## src/rtl/uart_rx_frame.sv

```systemverilog
// UART receive engine: start validation, data capture, parity and stop checks.
// Samples mid-bit on the oversampled baud tick and reports errored frames too.
module uart_rx_frame #(
    parameter int OVERSAMPLE = 16,
    parameter int DATA_BITS  = 8,
    parameter int PARITY     = 0,
    parameter int STOP_BITS  = 1
) (
    input  logic                 clk,
    input  logic                 reset,
    input  logic                 rx,
    input  logic                 tick,
    output logic [DATA_BITS-1:0] data_out,
    output logic                 valid,
    output logic                 parity_err,
    output logic                 frame_err,
    output logic                 busy
);

    localparam int TW = $clog2(OVERSAMPLE);
    localparam int BW = $clog2(DATA_BITS + 1);

    localparam logic [TW-1:0] MID_START = TW'(OVERSAMPLE / 2 - 1);
    localparam logic [TW-1:0] MID_BIT   = TW'(OVERSAMPLE - 1);
    localparam logic [BW-1:0] LAST_DATA = BW'(DATA_BITS - 1);
    localparam logic [BW-1:0] LAST_STOP = BW'(STOP_BITS - 1);

    typedef enum logic [2:0] {
        S_IDLE,
        S_START,
        S_DATA,
        S_PAR,
        S_STOP,
        S_WAIT_HIGH
    } state_e;

    state_e                 state_q;
    logic                   rx_meta_q;
    logic                   rx_s_q;
    logic                   rx_dly_q;
    logic [TW-1:0]          tick_cnt_q;
    logic [BW-1:0]          bit_cnt_q;
    logic [DATA_BITS-1:0]   shift_q;
    logic                   par_bad_q;
    logic                   fr_bad_q;

    logic mid_start;
    logic mid_bit;
    logic stop_bad;
    logic exp_par;

    always_ff @(posedge clk) begin
        if (reset) begin
            rx_meta_q <= 1'b1;
            rx_s_q    <= 1'b1;
            rx_dly_q  <= 1'b1;
        end else begin
            rx_meta_q <= rx;
            rx_s_q    <= rx_meta_q;
            rx_dly_q  <= rx_s_q;
        end
    end

    assign mid_start = tick && (tick_cnt_q == MID_START);
    assign mid_bit   = tick && (tick_cnt_q == MID_BIT);
    assign stop_bad  = fr_bad_q | ~rx_s_q;
    assign exp_par   = (PARITY == 1) ? ~(^shift_q) : (^shift_q);
    assign busy      = (state_q != S_IDLE);

    always_ff @(posedge clk) begin
        if (reset) begin
            state_q    <= S_IDLE;
            tick_cnt_q <= '0;
            bit_cnt_q  <= '0;
            shift_q    <= '0;
            par_bad_q  <= 1'b0;
            fr_bad_q   <= 1'b0;
            data_out   <= '0;
            valid      <= 1'b0;
            parity_err <= 1'b0;
            frame_err  <= 1'b0;
        end else begin
            valid <= 1'b0;
            if (tick && state_q != S_IDLE) begin
                tick_cnt_q <= tick_cnt_q + 1'b1;
            end
            unique case (state_q)
                S_IDLE: begin
                    if (rx_dly_q && !rx_s_q) begin
                        tick_cnt_q <= '0;
                        par_bad_q  <= 1'b0;
                        fr_bad_q   <= 1'b0;
                        state_q    <= S_START;
                    end
                end
                S_START: begin
                    if (mid_start) begin
                        if (rx_s_q) begin
                            state_q <= S_IDLE;
                        end else begin
                            tick_cnt_q <= '0;
                            bit_cnt_q  <= '0;
                            state_q    <= S_DATA;
                        end
                    end
                end
                S_DATA: begin
                    if (mid_bit) begin
                        tick_cnt_q <= '0;
                        shift_q    <= {rx_s_q, shift_q[DATA_BITS-1:1]};
                        if (bit_cnt_q == LAST_DATA) begin
                            bit_cnt_q <= '0;
                            state_q   <= (PARITY != 0) ? S_PAR : S_STOP;
                        end else begin
                            bit_cnt_q <= bit_cnt_q + 1'b1;
                        end
                    end
                end
                S_PAR: begin
                    if (mid_bit) begin
                        tick_cnt_q <= '0;
                        par_bad_q  <= rx_s_q ^ exp_par;
                        state_q    <= S_STOP;
                    end
                end
                S_STOP: begin
                    if (mid_bit) begin
                        tick_cnt_q <= '0;
                        fr_bad_q   <= stop_bad;
                        if (bit_cnt_q == LAST_STOP) begin
                            bit_cnt_q  <= '0;
                            data_out   <= shift_q;
                            parity_err <= (PARITY != 0) && par_bad_q;
                            frame_err  <= stop_bad;
                            valid      <= 1'b1;
                            // a low stop may be a break: wait for idle line
                            state_q    <= stop_bad ? S_WAIT_HIGH : S_IDLE;
                        end else begin
                            bit_cnt_q <= bit_cnt_q + 1'b1;
                        end
                    end
                end
                S_WAIT_HIGH: begin
                    if (rx_s_q) begin
                        state_q <= S_IDLE;
                    end
                end
                default: begin
                    state_q <= S_IDLE;
                end
            endcase
        end
    end

endmodule
```

## config.mk

```make
export PLATFORM = ihp-sg13g2
export DESIGN_NAME = uart_rx_frame
export DESIGN_NICKNAME = d
export VERILOG_FILES = /design/src/rtl/uart_rx_frame.sv
export SDC_FILE = /design/constraint.sdc
export NUM_CORES = 1
export LEC_CHECK = 0
export BUFFER_PORTS_ARGS = -buffer_cell sg13g2_buf_4
export CORE_MARGIN = 25
export CORE_UTILIZATION = 40
export CTS_CLUSTER_SIZE = 5
export DETAILED_ROUTE_END_ITERATION = 10
export PLACE_DENSITY = 0.72
export SLEW_MARGIN = 30
export SYNTH_ARGS = -nofsm -noshare
export SYNTH_HDL_FRONTEND = slang
export SYNTH_SLANG_ARGS = --single-unit
```

## constraint.sdc

```tcl
create_clock -name clk -period 0.9 [get_ports clk]
set_input_delay 0.18 -clock clk [delete_from_list [all_inputs] [get_ports clk]]
set_output_delay 0.18 -clock clk [all_outputs]
set_load 0.02 [all_outputs]
```

After elaboration in Yosys (flattened, before gate mapping). Index checks and enable logic that the tools add are counted.

Add/sub/neg operators: 2. Equality and inequality tests: 17. Multiplexer cells: 28. Bitwise gates (word level): 4. Reductions and logical operators: 17.

Operator list (count): $mux 4 (11); $mux 3 (9); $pmux 4 s3 (2); $ne 2x2->1 const B (9); $pmux 3 s6 (1); $add 4x1->4 const B (2); $eq 4x3->1 const B (2); $reduce_and 8->1 (1); $eq 3x2->1 const B (2); $eq 3x3->1 const B (2); $reduce_and 3->1 (2); $reduce_bool 3->1 (2); $reduce_or 3->1 (2); $reduce_and 5->1 (1); $eq 4x4->1 const B (1); $logic_and 1x1->1 (4); $logic_not 4->1 (1); $eq 3x1->1 const B (1); $logic_not 3->1 (1); $mux 1 (3); $not 1->1 (3); $mux 2 (1); $pmux 1 s2 (1); $reduce_and 2->1 (1); 3 further kinds (3).

Register bits after elaboration: 33. Bits of input ports: 4. Word-level logic and storage cells: 79.

Depth between registers and ports, before layout.
Depth in word-level cells: 6. Mapped depth: 7. Mapped depth without buffers: 5.

Worst setup path before layout. OpenSTA, ideal clock, no wires.

Path type: register -> register. Start: register tick_cnt_q[2]. End: register frame_err. Setup time: 125 ps. Data arrival time: 891 ps. Path slack: -115 ps. Cell stages (with the launch flop): 7. Clock period less this slack: 1015 ps. Cell sequence: dfrbpq_1 -> and4_1 -> buf_8 -> nand2_2 -> nor3_2 -> and2_1 -> nor3_2.

Word-level cells in the longest chain between the ends: 3.

RTL lines: start, declared (line 41) `logic [TW-1:0] tick_cnt_q;`; start signal, assigned (line 85) `tick_cnt_q <= tick_cnt_q + 1'b1;`; $eq 4x4->1 (line 65) `assign mid_bit = tick && (tick_cnt_q == MID_BIT);`; $logic_and 1x1->1 (line 65); $reduce_and 3->1 (no line); end signal, assigned (line 134) `frame_err <= stop_bad;`; end, declared (line 16) `output logic frame_err,`.

Every way passes these cells. A chain may end at the register's enable or synchronous reset.

Final worst setup path.
Start: register state_q[1]. End: output busy.

Word-level cells in the longest chain between the ends: 1.

RTL lines: start, declared (line 37) `state_e state_q;`; start signal, assigned (line 113) `state_q <= (PARITY != 0) ? S_PAR : S_STOP;`; start signal, assigned (line 137) `state_q <= stop_bad ? S_WAIT_HIGH : S_IDLE;`; $reduce_bool 3->1 (line 68) `assign busy = (state_q != S_IDLE);`; end, declared (line 17) `output logic busy`.

Every way passes these cells.

==> flow_summary.ini <==
[placement]
dp_worst_setup_slack_ps = -227
port_buffers = 14
globalplace.congestion = 0.475
dpl.hpwl_um = 4790
dp_cells = 311

[global_route]
grt_max_degree = 9
grt.total_usage_pct = 4.91
grtUsagemetal4_pct = 0.330
metal2_usage_pct = 12.9
antenna_found_initial = 0
grt.busiest_layer = Metal2
use_metal3_pct = 7.15
grt_pass1_wl_um = 10900
grt-ovfl-total = 0
grt_pass1_vias = 1906

[synthesis]
syn-mean-instance-area_um2 = 15.2
ys_types = 33
syn_inst = 216
ys_ff_latch = 33
synthFlopType = dfrbpq_1
yosysSeqAreaShare_pct = 49.4
yosys_warnings = 1
syn_area_um2 = 3270

[power_and_ir_drop]
leakage_uw = 0.222
p_int_uw = 2510
powerDensity_nw_per_um2 = 658
ir_drop_mv = 12.3
p_clk_share_pct = 25.2
power.total_uw = 3060
switching_share_pct = 17.8
p_seq_share_pct = 65.6
p_sw_uw = 545
combPwrFrac_pct = 9.2

[clocking]
cts.root.buffer_cell = buf_4
clkLatencyLatePin_ps = 230
clk_pin_slew_ps = 40
htreeDepth = 3
cts_buffer_depth = 2
cts_inserted_buffers = 9
cts_tree = done
cts_hold_buf = 0
cts.sink_count = 33

[worst_setup_path]
r2r_start = state_q[1]$_SDFFE_PP0P_
max_stage_delay_ps = 220
cp_max_fo = 5
r2r_slack_ps = -160
crit_end = busy
crit_path_start = state_q[1]$_SDFFE_PP0P_
r2r_cells = 7
path_class = flop to output port
worstPathArrival_ps = 890
cp-end-kind = output port
r2r-end = state_q[0]$_SDFFE_PP0P_
crit_path_start_kind = flop
worst_path_max_delay_cell = dfrbpq_2
path_cells = buf_8 > or3_1 > buf_2 > buf_4
required_ps = 720

[floorplan]
die_height_um = 140
start_util_pct = 42.0
fp-row-count = 23
core-area_um2 = 7800
ios = 16
die_w_um = 140
die_area_um2 = 19700
tap_cells = 0

[run_status]
outcome = finished with violations
violations = negative setup slack

[finish]
num_antenna_cells = 0
fin_nets = 346
multi_input_area_um2 = 1600
layout-drive-gt1-share_pct = 27.1
final_cell_count_no_fill = 347
final_cell_mix = buf_1, nand2_1, tiehi
nFillCells = 426
register_area_um2 = 1630
area_growth_syn_to_layout_pct = 41.9
layout_commonest_cell = buf_1

[drt]
ant_nets = 0
via_per_inst = 5.20
detail_route.first_pass.iterations = 4
finalWirelength_um = 6550
wl_per_cell_um = 18.9
drt_iter0_drc = 156
drc = 0
vias = 1804

[sta]
drv_fanout = 0
skew_ps = 5.55
fin_crit_sh_pct = 119
relSlewSlack_pct = 92.4
layout_min_cycle_time_ps = 1070
report.final.hold_viol_count = 0
slew_violations = 0
worst_slack_ps = -173
max_freq_mhz = 932
final-setup-viol-count = 31
rsz0062_at_grt = yes
tightest_slew_ps = 191
setup_tns_ps = -3560

[hold_path]
min_path_cells = 2
hp-class = primary input to flop

[flow_run]
maxCapViolations = 0
-- cells in the mapped netlist, types with 2 or more instances --
| cell type | instances | area share [%] |
|---|---|---|
| a21o_1 | 4 | 1.6 |
| nand4_1 | 3 | 1.0 |
| o21ai_1 | 9 | 2.5 |
| and2_1 | 5 | 1.4 |
| nor4_1 | 2 | 0.66 |
| or3_1 | 4 | 1.6 |
| nand3_1 | 4 | 1.1 |
| nor3_2 | 3 | 1.5 |
| nand3b_1 | 2 | 0.78 |
| nor2b_1 | 3 | 0.83 |
| buf_8 | 2 | 1.4 |
| a22oi_1 | 2 | 0.66 |
| a221oi_1 | 2 | 0.89 |
| nor2_1 | 12 | 2.7 |
| inv_1 | 10 | 1.7 |
| dfrbpq_1 | 33 | 49 |
| buf_1 | 7 | 1.6 |
| a21oi_1 | 31 | 8.6 |
| buf_2 | 4 | 1.1 |
| or2_1 | 8 | 2.2 |
| nand2b_1 | 2 | 0.55 |
| nor3_1 | 9 | 2.5 |
| nand2_1 | 45 | 10 |
-- sequential cells by signal (all words and copies together) (netlist names) --
register,flops
tick_cnt_q,4
fr_bad_q,1
valid,1
frame_err,1
rx_s_q,1
rx_dly_q,1
data_out,8
rx_meta_q,1
shift_q,8
state_q,3
bit_cnt_q,4
-- per-stage QoR --
| stage | hold slack (ps) | area (um2) | utilization (%) |
|---|---|---|---|
| 3_5_place_dp | 273 | 4120 | 52.8 |
| 4_1_cts | 116 | 4550 | 58.3 |
| 2_1_floorplan | 266 | 3570 | - |
| 5_1_grt | 106 | 4650 | 59.5 |
| 3_3_place_gp | 269 | 4120 | 52.8 |
| 6_report | 127 | 4650 | 59.5 |
-- critical path: cells and delay by family, from the launching register on --
family | cells | cell delay (ps)
buffers and inverters | 3 | 260
flip-flops | 1 | 220
AND/OR/NAND/NOR | 1 | 180
-- per-layer routing --
layer / wire [um] / vias up / share of wire [%]
Metal2: 3620 / 784 / 55
Metal3: 2640 / 44 / 40
Metal1: - / 976 / -
Metal4: 290 / 0 / 4.4
Metal5: 0 / - / 0
-- power groups by stage --
stage          Combinational [uW]  Clock [uW]  Sequential [uW]
2_1_floorplan                 157           0             2020
3_3_place_gp                  221           0             2020
3_5_place_dp                  224           0             2030
4_1_cts                       249         799             2000
5_1_grt                       311         874             2000
6_report                      281         771             2010
-- worst min-delay path by stage --
stage / from / slack, ps / endpoint
finish: rx / 130 / rx_meta_q$_SDFF_PP1_
global route: rx / 110 / rx_meta_q$_SDFF_PP1_
CTS: rx / 120 / rx_meta_q$_SDFF_PP1_
detailed placement: rx_meta_q$_SDFF_PP1_ / 270 / rx_s_q$_SDFF_PP1_
global placement: rx_meta_q$_SDFF_PP1_ / 270 / rx_s_q$_SDFF_PP1_
floorplan: rx_meta_q$_SDFF_PP1_ / 270 / rx_s_q$_SDFF_PP1_
-- area by class of cell --
cell class                 instances  area share, %
tie                               34           5.31
sequential                        33           35.1
timing repair buffer              97           20.3
inverter                          10           1.17
clock buffer                       9           2.81
multi-input combinational        157           34.5
clock inverter                     7          0.820
-- timing repair --
action                     CTS  global route
setup buffers               17             3
gates resized for setup     36            15
cloned                       0             0
pin swaps                   23            18
setup endpoints to repair   31            31
-- cells by family (layout without fill, tap and decap cells) --
| kind of cell | count (synthesis) | after routing | synth area share, % |
|---|---|---|---|
| DFF | 33 | 33 | 49.4 |
| AOI/OAI and AO/OA | 48 | 48 | 14.2 |
| muxes | 1 | 1 | 0.554 |
| buffers and inverters | 24 | 123 | 6.21 |
| other | 2 | 34 | 0.443 |
| and+or+nand+nor | 106 | 106 | 28.4 |
| xor gates and xnor gates | 2 | 2 | 0.886 |
No activity file was read; power rests on OpenSTA's default activity.
